File: src/rtl/cache_mem_arbiter.sv
// ---------------------------------------------------------------------------
// cache_mem_arbiter
//
// Shares one single-ported word memory between the icache and dcache miss /
// writeback paths. One single-word transaction is granted at a time and
// sequenced through request, wait for mem_ready, and a one-cycle response.
// The dcache has priority. A starvation counter forces an icache grant after
// STARVE_LIMIT consecutive dcache grants taken while the icache was waiting.
// A watchdog raises a sticky mem_error if memory never answers within
// TIMEOUT cycles.
//
// Ports:
//   CLK, RST            clock, synchronous active-high reset
//   iREN, iaddr         icache read request / word address
//   iwait, iload        icache wait (low one cycle on completion) / read data
//   dREN, dWEN          dcache read / write request (both high => write)
//   daddr, dstore       dcache word address / write data
//   dwait, dload        dcache wait (low one cycle on completion) / read data
//   mem_req, mem_wen    memory access valid / write enable
//   mem_addr, mem_store memory address / write data
//   mem_load, mem_ready memory read data / one-cycle completion pulse
//   mem_error           sticky timeout flag
//
// Optional build macro ARB_STATS_EN adds igrant_cnt, dgrant_cnt and
// stall_cnt outputs. Arbitration is identical with or without it.
//
// state | meaning
// IDLE  | no access in flight, choose a grant
// IACC  | icache access issued, waiting for mem_ready
// DACC  | dcache access issued, waiting for mem_ready
// DONE  | completion cycle, granted wait driven low if still wanted
// ---------------------------------------------------------------------------
module cache_mem_arbiter #(
    parameter int unsigned STARVE_LIMIT = 4,
    parameter int unsigned TIMEOUT      = 64
) (
    input  logic        CLK,
    input  logic        RST,
    input  logic        iREN,
    input  logic [31:0] iaddr,
    output logic        iwait,
    output logic [31:0] iload,
    input  logic        dREN,
    input  logic        dWEN,
    input  logic [31:0] daddr,
    input  logic [31:0] dstore,
    output logic        dwait,
    output logic [31:0] dload,
    output logic        mem_req,
    output logic        mem_wen,
    output logic [31:0] mem_addr,
    output logic [31:0] mem_store,
    input  logic [31:0] mem_load,
    input  logic        mem_ready,
`ifdef ARB_STATS_EN
    output logic [31:0] igrant_cnt,
    output logic [31:0] dgrant_cnt,
    output logic [31:0] stall_cnt,
`endif
    output logic        mem_error
);

    localparam int SW = $clog2(STARVE_LIMIT + 1);
    localparam int TW = $clog2(TIMEOUT + 1);

    typedef enum logic [1:0] {IDLE, IACC, DACC, DONE} state_t;

    state_t        state;
    logic [SW-1:0] starve;
    logic [TW-1:0] tcnt;
    logic          dropped;   // granted requester let go at some point mid-access

    logic d_req;
    logic d_pick;
    logic i_pick;
    logic acc_req;

    always_comb begin
        d_req   = dREN | dWEN;
        d_pick  = d_req && !(iREN && (starve == SW'(STARVE_LIMIT)));
        i_pick  = !d_pick && iREN;
        acc_req = (state == IACC) ? iREN : d_req;
    end

    always_ff @(posedge CLK) begin
        if (RST) begin
            state     <= IDLE;
            starve    <= '0;
            tcnt      <= '0;
            dropped   <= 1'b0;
            mem_error <= 1'b0;
            mem_req   <= 1'b0;
            mem_wen   <= 1'b0;
            mem_addr  <= '0;
            mem_store <= '0;
            iwait     <= 1'b1;
            dwait     <= 1'b1;
            iload     <= '0;
            dload     <= '0;
        end else begin
            case (state)
                IDLE: begin
                    tcnt    <= '0;
                    dropped <= 1'b0;
                    if (d_pick) begin
                        mem_req   <= 1'b1;
                        mem_wen   <= dWEN;
                        mem_addr  <= daddr;
                        mem_store <= dWEN ? dstore : '0;
                        state     <= DACC;
                        if (!iREN)
                            starve <= '0;
                        else if (starve != SW'(STARVE_LIMIT))
                            starve <= starve + SW'(1);
                    end else if (i_pick) begin
                        mem_req   <= 1'b1;
                        mem_wen   <= 1'b0;
                        mem_addr  <= iaddr;
                        mem_store <= '0;
                        state     <= IACC;
                        starve    <= '0;
                    end
                end

                IACC, DACC: begin
                    if (mem_ready) begin
                        mem_req <= 1'b0;
                        state   <= DONE;
                        // A requester that let go gets no data and no pulse.
                        if (!dropped && acc_req) begin
                            if (state == IACC) begin
                                iload <= mem_load;
                                iwait <= 1'b0;
                            end else begin
                                dload <= mem_load;
                                dwait <= 1'b0;
                            end
                        end
                    end else if (tcnt == TW'(TIMEOUT - 1)) begin
                        mem_error <= 1'b1;
                        mem_req   <= 1'b0;
                        state     <= IDLE;
                    end else begin
                        tcnt <= tcnt + TW'(1);
                        if (!acc_req)
                            dropped <= 1'b1;
                    end
                end

                DONE: begin
                    iwait <= 1'b1;
                    dwait <= 1'b1;
                    state <= IDLE;
                end

                default: state <= IDLE;
            endcase
        end
    end

`ifdef ARB_STATS_EN
    always_ff @(posedge CLK) begin
        if (RST) begin
            igrant_cnt <= '0;
            dgrant_cnt <= '0;
            stall_cnt  <= '0;
        end else begin
            if (state == IDLE && d_pick)
                dgrant_cnt <= dgrant_cnt + 32'd1;
            if (state == IDLE && i_pick)
                igrant_cnt <= igrant_cnt + 32'd1;
            if ((iREN && iwait) || (d_req && dwait))
                stall_cnt <= stall_cnt + 32'd1;
        end
    end
`endif

endmodule
File: config.mk
export PLATFORM = ihp-sg13g2
export DESIGN_NAME = cache_mem_arbiter
export DESIGN_NICKNAME = d
export VERILOG_FILES = /design/src/rtl/cache_mem_arbiter.sv
export SDC_FILE = /design/constraint.sdc
export NUM_CORES = 1
export LEC_CHECK = 0
export ABC_AREA = 1
export ABC_CLOCK_PERIOD_IN_PS = 1600
export BUFFER_PORTS_ARGS = -buffer_cell sg13g2_buf_2
export CELL_PAD_IN_SITES_DETAIL_PLACEMENT = 0
export CELL_PAD_IN_SITES_GLOBAL_PLACEMENT = 1
export CORE_UTILIZATION = 42
export DETAILED_ROUTE_END_ITERATION = 12
export PLACE_DENSITY = 0.95
export SYNTH_ARGS = -nofsm -noshare
export SYNTH_HDL_FRONTEND = slang
export SYNTH_SLANG_ARGS = --single-unit
File: constraint.sdc
create_clock -name CLK -period 1.6 [get_ports CLK]
set_clock_uncertainty 0.05 [all_clocks]
set_input_delay 0.32 -clock CLK [delete_from_list [all_inputs] [get_ports CLK]]
set_output_delay 0.32 -clock CLK [all_outputs]
set_load 0.01 [all_outputs]
==> results of run 1 <==
## through the flow
step | std cells | area [µm²] | setup slack, ns | util, % | hold WS [ns]
final | 1199 | 17100 | 0.202 | 63.0 | 0.0836
after global routing | 1199 | 17100 | 0.0424 | 63.0 | 0.0599
after CTS | 1199 | 17100 | 0.189 | 63.0 | 0.0646
after detailed placement | 1136 | 15500 | 0.0700 | 57.1 | 0.227
after global placement | 1136 | 15500 | 0.107 | 57.1 | 0.220
after floorplan | 835 | 12900 | 0.457 | - | 0.204
## power by group
group	internal, mW	total [mW]	switching [mW]
Clock	2.99	4.29	1.30
Sequential	5.36	5.48	0.115
Combinational	0.493	1.18	0.682
Total	8.84	10.9	2.10
## flip-flops by register name, summed over array words and instances, names as in the netlist
| name | cells |
|---|---|
| dload | 32 |
| iload | 32 |
| mem_addr | 32 |
| mem_store | 32 |
| tcnt | 7 |
| starve | 3 |
| state | 2 |
| dropped | 1 |
| dwait | 1 |
| iwait | 1 |
| mem_error | 1 |
| mem_req | 1 |
| mem_wen | 1 |
## worst max-delay path, stage by stage, from the launching register on
cell,delay [ns]
dfrbpq_1,0.22
inv_1,0.08
nor2_2,0.10
nand2_1,0.07
o21ai_1,0.06
and2_1,0.14
nand2_1,0.09
buf_8,0.11
buf_8,0.08
buf_2,0.11
o21ai_1,0.12
a21oi_1,0.06
## per-layer routing
metal | up-vias | wire length, µm | global-route usage, %
Metal5 | - | 0 | 0
Metal4 | 0 | 455 | 0
Metal3 | 87 | 15300 | 17.4
Metal2 | 2681 | 13900 | 20.4
Metal1 | 3285 | - | -
## worst min path at each step
stage / from / endpoint / slack, ns / cells after the start
after floorplan: tcnt[6] / tcnt[6] / 0.20 / 2
after global placement: tcnt[6] / tcnt[6] / 0.22 / 2
after detailed placement: iload[26] / iload[26] / 0.23 / 2
after CTS: daddr[3] / mem_addr[3] / 0.06 / 3
after global routing: daddr[3] / mem_addr[3] / 0.06 / 3
final: daddr[28] / mem_addr[28] / 0.08 / 3
## cell usage in the layout, fill, tap and decap left out
cell type  synthesis  final
nand2b_2           1      1
a21oi_2            1      1
tiehi              1    146
buf_1             20     56
nor2b_1            1      1
nand4_1            2      2
buf_8              7     42
a22oi_1           33     33
o21ai_1          104    104
nand3_1            4      4
a21oi_1          143    143
nand2_2            4      4
nor2_2             3      3
buf_4             10      2
buf_16             0     16
nor3_2             1      1
inv_4              2      2
and2_1             2      2
nand2_1           53     53
inv_1             85     99
nor3_1             2      2
dfrbpq_1         146    146
inv_2              1      1
buf_2             13    284
nor2_1            49     49
nand2b_1           2      2
## cell families (layout without fill, tap and decap cells)
logic type             Yosys count  after routing
buffers and inverters          138            502
AND/OR/NAND/NOR                124            124
other                            1            146
flip-flops                     146            146
AO/OA/AOI/OAI                  281            281
## layout make-up
| type | instances | area share [%] |
|---|---|---|
| clock buffers | 49 | 8.80 |
| clock inverters | 14 | 0.446 |
| inverters | 88 | 2.88 |
| multi-input cells | 405 | 21.0 |
| flip-flops and latches | 146 | 41.8 |
| tie cells | 146 | 6.20 |
| repair buffers | 351 | 18.9 |
==> results by group, run 1 <==
Run status
  – Status: finished with violations
  – Failing checks: fanout limit

Floorplanning
  – # Taps: 0
  – Core area: 0.0272 mm²
  – Die Area: 0.0411 mm²
  – Die width: 203 µm
  – Initial Utilization: 43.5%
  – FP Rows: 43
  – Die height: 203 µm
  – Boundary pin count: 267

Layout
  – Nets: 1321
  – Proportion of layout cells with a drive suffix above 1: 29.8%
  – Ant. Diodes: 0
  – Layout filler cell count: 1411
  – Multi-input logic area: 0.00358 mm²
  – Register area: 0.00715 mm²
  – P&R area growth vs syn: 44.7%

Clock tree
  – H-tree depth: 5
  – CTS Buf Count: 49
  – Clock Tree Buf Depth: 3
  – Clock sink count: 146
  – CTS tree: built
  – Root Buffer: buf_8
  – # Post-CTS Setup Buffers: 0
  – Worst-Skew Late Latency: 0.36 ns
  – Post-CTS Hold Fix Bufs: 0
  – Clock transition at path regs: 0.03 ns
  – Post_cts resized: 0

GRT
  – Initial antenna violation count: 0
  – First-pass GRT wire length: 44.2 mm
  – Total grt overflow: 0
  – Largest net degree at the start of global routing: 17
  – All-Layer GR Usage: 9.41%
  – Vias in the first global route: 6438

Drt
  – Vias: 6053
  – Routed WL: 29.7 mm
  – Vias/cell: 5.05
  – First-pass detailed-route iteration total: 4
  – Wire per inst: 24.7 µm
  – DR iter-0 viols: 237
  – Final antenna-violating net count: 0
  – DRC violations left: 0

STA
  – Final hold vios: 0
  – Max-slew headroom: 89.9%
  – Post-route clock period utilization: 87.4%
  – Max-fanout violation count: 1
  – FMAX: 715 MHz
  – TNS Setup: 0 ns
  – Slew @ Worst Pin: 0.252 ns
  – Final setup fails: 0
  – RSZ-0062 raised after global routing: no
  – Fin. max-slew vios: 0
  – Min cycle time layout: 1.40 ns

Critical path
  – Worst R2R Path Depth: 11
  – Critical path arrival: 1.59 ns
  – Crit path from: state[0]
  – R2r setup slk: 0.20 ns
  – CP endpoint: dload[27]
  – Worst R2R Start: state[0]
  – Critical path class: reg2reg
  – CP startpoint kind: register
  – RR Endpoint: dload[27]
  – Critical path required time: 1.79 ns
  – CP max FO: 8
  – Worst Setup End Kind: register

Run
  – Maximum Capacitance Violations: 0

Synthesis
  – Yosys top cell by area: dfrbpq_1
  – Simple-gate portion of the synthesized area: 8.21%
  – Synth Register Bits: 146
  – Share of Yosys cell area claimed by the top area cell type: 60.6%
  – Commonest cells post-synth: dfrbpq_1 (146), a21oi_1 (143), o21ai_1 (104)
  – Largest family of logic cells by synthesized area: compound AO/OA/AOI/OAI gates
  – XOR/XNOR Fraction of Synth Area: 0%
  – Ranking of synthesized cells by area: dfrbpq_1 (61%), a21oi_1 (11%), o21ai_1 (8.0%)
  – Mux contribution to synthesized area: 0%
  – Sequential area share after synthesis: 60.6%
  – Syn Area/Cell: 17.1 µm²
  – Predominant post-synthesis flop cell: dfrbpq_1
  – YS warnings: 1
  – Most numerous cell in the Yosys netlist: dfrbpq_1
  – Mapped cell area: 0.0118 mm²
  – Compound-Gate Fraction of Synth Area: 22.1%
  – Post-Synthesis Cells: 690
  – Library cells used by synthesis: 25

Place
  – Gpl congestion: 0.599
  – DPL Wire Length: 23.8 mm
  – IO Port Bufs: 266

Worst hold path
  – Hold crit path type: in2reg

Pwr
  – PwrDens: 640 mW/mm²
  – Peak VDD IR: 12600 µV
  – Leakage Power: 744 nW
  – Design Power: 10.9 mW
(Power assumes the default switching activity.)
==> inputs of run 2 (changes only) <==
- CAP_MARGIN: not set -> 20
- CELL_PAD_IN_SITES_DETAIL_PLACEMENT: 0 -> not set
- CELL_PAD_IN_SITES_GLOBAL_PLACEMENT: 1 -> not set
- CORE_UTILIZATION: 42 -> 54
==> results by group, run 2 (synthesized netlist as in run 1, its figures left out) <==
Run status
  – Status: finished with violations
  – Failing checks: fanout limit

Floorplanning
  – Boundary pin count: 267
  – Core area: 0.0212 mm²
  – FP Rows: 38
  – Die height: 183 µm
  – Initial Utilization: 55.8%
  – # Taps: 0
  – Die Area: 0.0334 mm²
  – Die width: 183 µm

Critical path
  – Worst Setup End Kind: register
  – Critical path class: reg2reg
  – Critical path arrival: 1.72 ns
  – CP max FO: 8
  – Critical path required time: 1.77 ns
  – CP startpoint kind: register
  – Slowest cell delay on critical path: 0.23 ns
  – Critical Path, Cell by Cell: inv_1, nor2_2, nand2_1, o21ai_1, and2_2, nand2_1, buf_8, buf_1, o21ai_1, a21oi_1
  – Slowest stage cell, crit path: dfrbpq_1

Drt
  – Metal4 wire len: 2.28 mm
  – Wire per inst: 29.2 µm
  – Metal3 wire len: 15.0 mm
  – DRC violations left: 0
  – Metal2 WL: 17.9 mm
  – DR iter-0 viols: 556
  – Final antenna-violating net count: 0
  – Vias: 6844
  – Vias/cell: 5.67
  – First-pass detailed-route iteration total: 5
  – Highest metal used: Metal5
  – Routed WL: 35.2 mm

Clock tree
  – Post-CTS Hold Fix Bufs: 0
  – Worst-Skew Late Latency: 0.36 ns
  – H-tree depth: 5
  – Clock sink count: 146
  – Clock transition at path regs: 0.03 ns
  – Root Buffer: buf_8
  – Clock Tree Buf Depth: 3
  – CTS tree: built
  – CTS Buf Count: 49

STA
  – Slew @ Worst Pin: 0.324 ns
  – Post-route clock period utilization: 96.7%
  – Fin. max-slew vios: 0
  – Final setup fails: 0
  – Min cycle time layout: 1.55 ns
  – Hold_ws: 0.0871 ns
  – TNS Setup: 0 ns
  – Max-slew headroom: 87.1%
  – Max-fanout violation count: 1
  – Final hold vios: 0
  – FMAX: 646 MHz
  – Final WS setup: 0.0527 ns

Pwr
  – Peak VDD IR: 6370 µV
  – PwrDens: 649 mW/mm²
  – Design Power: 11.1 mW
  – Leakage Power: 406 nW

Layout
  – Most common cell after layout, fill and taps aside: buf_2
  – Nets: 1328
  – Ant. Diodes: 0
  – Most frequent cells in the layout: buf_2 (283), dfrbpq_1 (146), tiehi (146)
  – Proportion of layout cells with a drive suffix above 1: 29.6%
  – Final Util: 80.9%
  – Layout filler cell count: 745
  – P&R area growth vs syn: 45.1%
  – Finished Cell Area: 0.0171 mm²
  – Non-Filler Instances: 1206

Place
  – Placed cells: 1138
  – Gpl congestion: 0.603
  – Dpl ws: -0.136 ns
  – Placed cell areas: 0.0155 mm²
  – DPL Wire Length: 24.7 mm
  – IO Port Bufs: 266

GRT
  – Total grt overflow: 0
  – First-pass GRT wire length: 50.2 mm
  – Vias in the first global route: 6671
  – Initial antenna violation count: 0
  – All-Layer GR Usage: 13.5%
  – Largest net degree at the start of global routing: 17

Run
  – Maximum Capacitance Violations: 0

Worst hold path
  – Hold crit path type: in2reg
[run 2: area by class of cell]
cell class	instances	area, µm²	share of cell area [%]
Sequential cell	146	7150	41.8
Multi-Input combinational cell	405	3590	21.0
Timing Repair Buffer	358	3260	19.0
Clock buffer	49	1500	8.78
Tie cell	146	1060	6.19
Inverter	88	492	2.87
Clock inverter	14	76.2	0.445
[run 2: path summary, 6_finish.rpt]
check / from / end / slack [ns] / depth (start not counted)
max: state[0] / dload[28] / 0.05 / 10
min: daddr[25] / mem_addr[25] / 0.09 / 3
max reg2reg: state[0] / dload[28] / 0.05 / 10
min reg2reg: iload[0] / iload[0] / 0.24 / 2
[run 2: timing repair]
action                                  4_1_cts  5_1_grt
cloned                                        0        0
pin swaps                                     0        1
gates resized for setup                       1        3
endpoints found under the hold margin         0        0
endpoints found under the setup margin        6       14
setup buffers                                 0        5
[run 2: per-layer routing]
metal   vias to the layer above  track usage (%)
Metal5                        -                0
Metal4                       14            0.645
Metal3                      362             20.2
Metal2                     3167             34.7
Metal1                     3301                -
[run 2: report_power, final]
group          internal (mW)  switching, mW  total [mW]
sequential              5.36          0.130        5.49
combinational          0.493          0.745        1.24
clock                   2.99           1.40        4.39
total                   8.84           2.28        11.1
[run 2: worst max-delay path: cells and delay by family (launching register included)]
kind	cells	cell delay, ns
simple gates	4	0.46
compound gates	3	0.34
buf+inv	3	0.33
flops	1	0.23
==> inputs of run 3 (changes only) <==
- ABC_AREA: 1 -> not set
- CORE_UTILIZATION: 54 -> 55
==> results by group, run 3 <==
Run status
  – Status: finished with violations
  – Failing checks: fanout limit

Worst hold path
  – Worst Min Path Start: mem_load[28]
  – Worst Hold End: iload[28]
  – Hold crit path type: in2reg
  – Worst hold stages: 3

Drt
  – Vias/cell: 5.43
  – Wire per inst: 25.5 µm
  – DR iter-0 viols: 530
  – DRC violations left: 0
  – Vias: 6836
  – First-pass detailed-route iteration total: 5
  – Routed WL: 32.1 mm
  – Final antenna-violating net count: 0

Synthesis
  – Syn Area/Cell: 16.7 µm²
  – Share of Yosys cell area claimed by the top area cell type: 56.7%
  – Commonest cells post-synth: nand2_1 (169), dfrbpq_1 (146), a21oi_1 (137)
  – Synth Register Bits: 146
  – Ranking of synthesized cells by area: dfrbpq_1 (57%), a21oi_1 (9.9%), nand2_1 (9.7%)
  – Sequential area share after synthesis: 56.7%
  – Predominant post-synthesis flop cell: dfrbpq_1
  – Mapped cell area: 0.0126 mm²
  – Library cells used by synthesis: 33
  – Post-Synthesis Cells: 756
  – Yosys top cell by area: dfrbpq_1
  – Most numerous cell in the Yosys netlist: nand2_1
  – YS warnings: 1

STA
  – Slew @ Worst Pin: 0.379 ns
  – Final setup fails: 0
  – TNS Setup: 0 ns
  – FMAX: 744 MHz
  – Fin. max-slew vios: 0
  – Max-slew headroom: 84.9%
  – Final hold vios: 0
  – RSZ-0062 raised after global routing: no
  – Min cycle time layout: 1.34 ns
  – Max-fanout violation count: 1
  – Post-route clock period utilization: 84.0%

Place
  – Placed cells: 1196
  – IO Port Bufs: 266
  – Gpl congestion: 0.574
  – DPL Wire Length: 25.1 mm
  – Placed cell areas: 0.0163 mm²

Floorplanning
  – Boundary pin count: 267
  – Initial Utilization: 56.8%
  – Core area: 0.0222 mm²
  – # Taps: 0
  – Die width: 186 µm
  – Die Area: 0.0348 mm²
  – Die height: 186 µm
  – FP Rows: 39

Clock tree
  – Post_cts resized: 0
  – Worst-Skew Late Latency: 0.37 ns
  – Root Buffer: buf_8
  – Clock Tree Buf Depth: 3
  – CTS Buf Count: 49
  – Clock transition at path regs: 0.03 ns
  – # Post-CTS Setup Buffers: 0
  – H-tree depth: 5
  – Clock sink count: 146
  – CTS tree: built
  – Post-CTS Hold Fix Bufs: 0

Critical path
  – Critical path class: reg2reg
  – RR Endpoint: dload[11]
  – Critical path arrival: 1.52 ns
  – Critical Path, Cell by Cell: buf_1, and4_1, buf_8, nand2_1, a21oi_1
  – R2r setup slk: 0.26 ns
  – Number of buffers and inverters on the critical path: 2
  – Worst Setup End Kind: register
  – Worst R2R Path Depth: 5
  – Slowest stage cell, crit path: and4_1
  – CP startpoint kind: register
  – CP max FO: 8
  – CP delay by family, top: simple AND/OR/NAND/NOR gates
  – Critical path required time: 1.77 ns
  – Slowest cell delay on critical path: 0.39 ns
  – Worst R2R Start: state[1]

GRT
  – Initial antenna violation count: 0
  – Vias in the first global route: 6783
  – First-pass GRT wire length: 47.8 mm
  – Largest net degree at the start of global routing: 17
  – All-Layer GR Usage: 12.1%
  – Total grt overflow: 0

Pwr
  – Leakage Power: 414 nW
  – Peak VDD IR: 12200 µV
  – Design Power: 10.8 mW
  – PwrDens: 603 mW/mm²

Layout
  – Non-Filler Instances: 1259
  – Most common cell after layout, fill and taps aside: buf_2
  – Final Util: 80.5%
  – Nets: 1381
  – Most frequent cells in the layout: buf_2 (271), nand2_1 (169), dfrbpq_1 (146), tiehi (146), a21oi_1 (137)
  – Ant. Diodes: 0
  – Finished Cell Area: 0.0179 mm²
  – Proportion of layout cells with a drive suffix above 1: 27.2%
  – P&R area growth vs syn: 41.8%

Run
  – Maximum Capacitance Violations: 0
-- run 3: cell types whose count changed in the layout (fill, tap and decap cells not counted), sizes merged, moves of 6 or more --
cell and delta:
a21oi -6, a22oi -29, inv -16, mux2 +33
nand2 +113, nand3 +33, nor2 -43, nor2b +9
o21ai -63
-- run 3: cell type report --
class / count / area (µm²)
sequential: 146 / 7150
multi-input combinational: 478 / 4420
fill: 869 / 4340
timing repair buffer: 354 / 3280
clock buffer: 49 / 1500
tie: 146 / 1060
inverter: 72 / 392
clock inverter: 14 / 76.2
-- run 3: worst max-delay path by stage --
stage | startpoint | depth (start not counted) | end
2_1_floorplan | mem_ready | 4 | tcnt[5]
3_3_place_gp | iREN | 6 | mem_addr[1]
3_5_place_dp | iREN | 6 | mem_addr[21]
4_1_cts | state[1] | 5 | dload[11]
5_1_grt | starve[1] | 5 | mem_addr[25]
6_report | state[1] | 5 | dload[11]
-- run 3: worst reg2reg max path, stage by stage, from the launching register on --
cell and delay, ns:
dfrbpq_1 0.24, buf_1 0.18, and4_1 0.39, buf_8 0.17, nand2_1 0.06, a21oi_1 0.11
-- run 3: report_power, final --
| part | total, mW | switching (mW) | internal [mW] |
|---|---|---|---|
| clock network | 4.30 | 1.32 | 2.99 |
| logic | 1.08 | 0.615 | 0.468 |
| registers | 5.39 | 0.102 | 5.29 |
| total | 10.8 | 2.03 | 8.74 |
-- run 3: per-layer routing --
layer   vias up  routed length (µm)  GRT usage [%]
Metal5        -                  24              0
Metal3      238               11800           15.9
Metal2     3125               18700           34.4
Metal1     3468                   -              -
Metal4        5                1630          0.167
-- run 3: logic make-up (layout without fill, tap and decap cells) --
kind of cell | Yosys count | after routing | share of synthesized area (%)
flops | 146 | 146 | 56.7
buf+inv | 131 | 489 | 8.19
mux | 33 | 33 | 4.75
other cells | 1 | 146 | 0.0575
compound gates | 190 | 190 | 14.0
simple gates | 255 | 255 | 16.3
-- run 3: metrics by stage --
stage	hold slack [ns]	setup WS (ns)
after floorplan	0.226	0.479
after global placement	0.225	0.161
after detailed placement	0.230	0.0780
after CTS	0.0605	0.255
after global routing	0.0577	0.182
final	0.0797	0.256
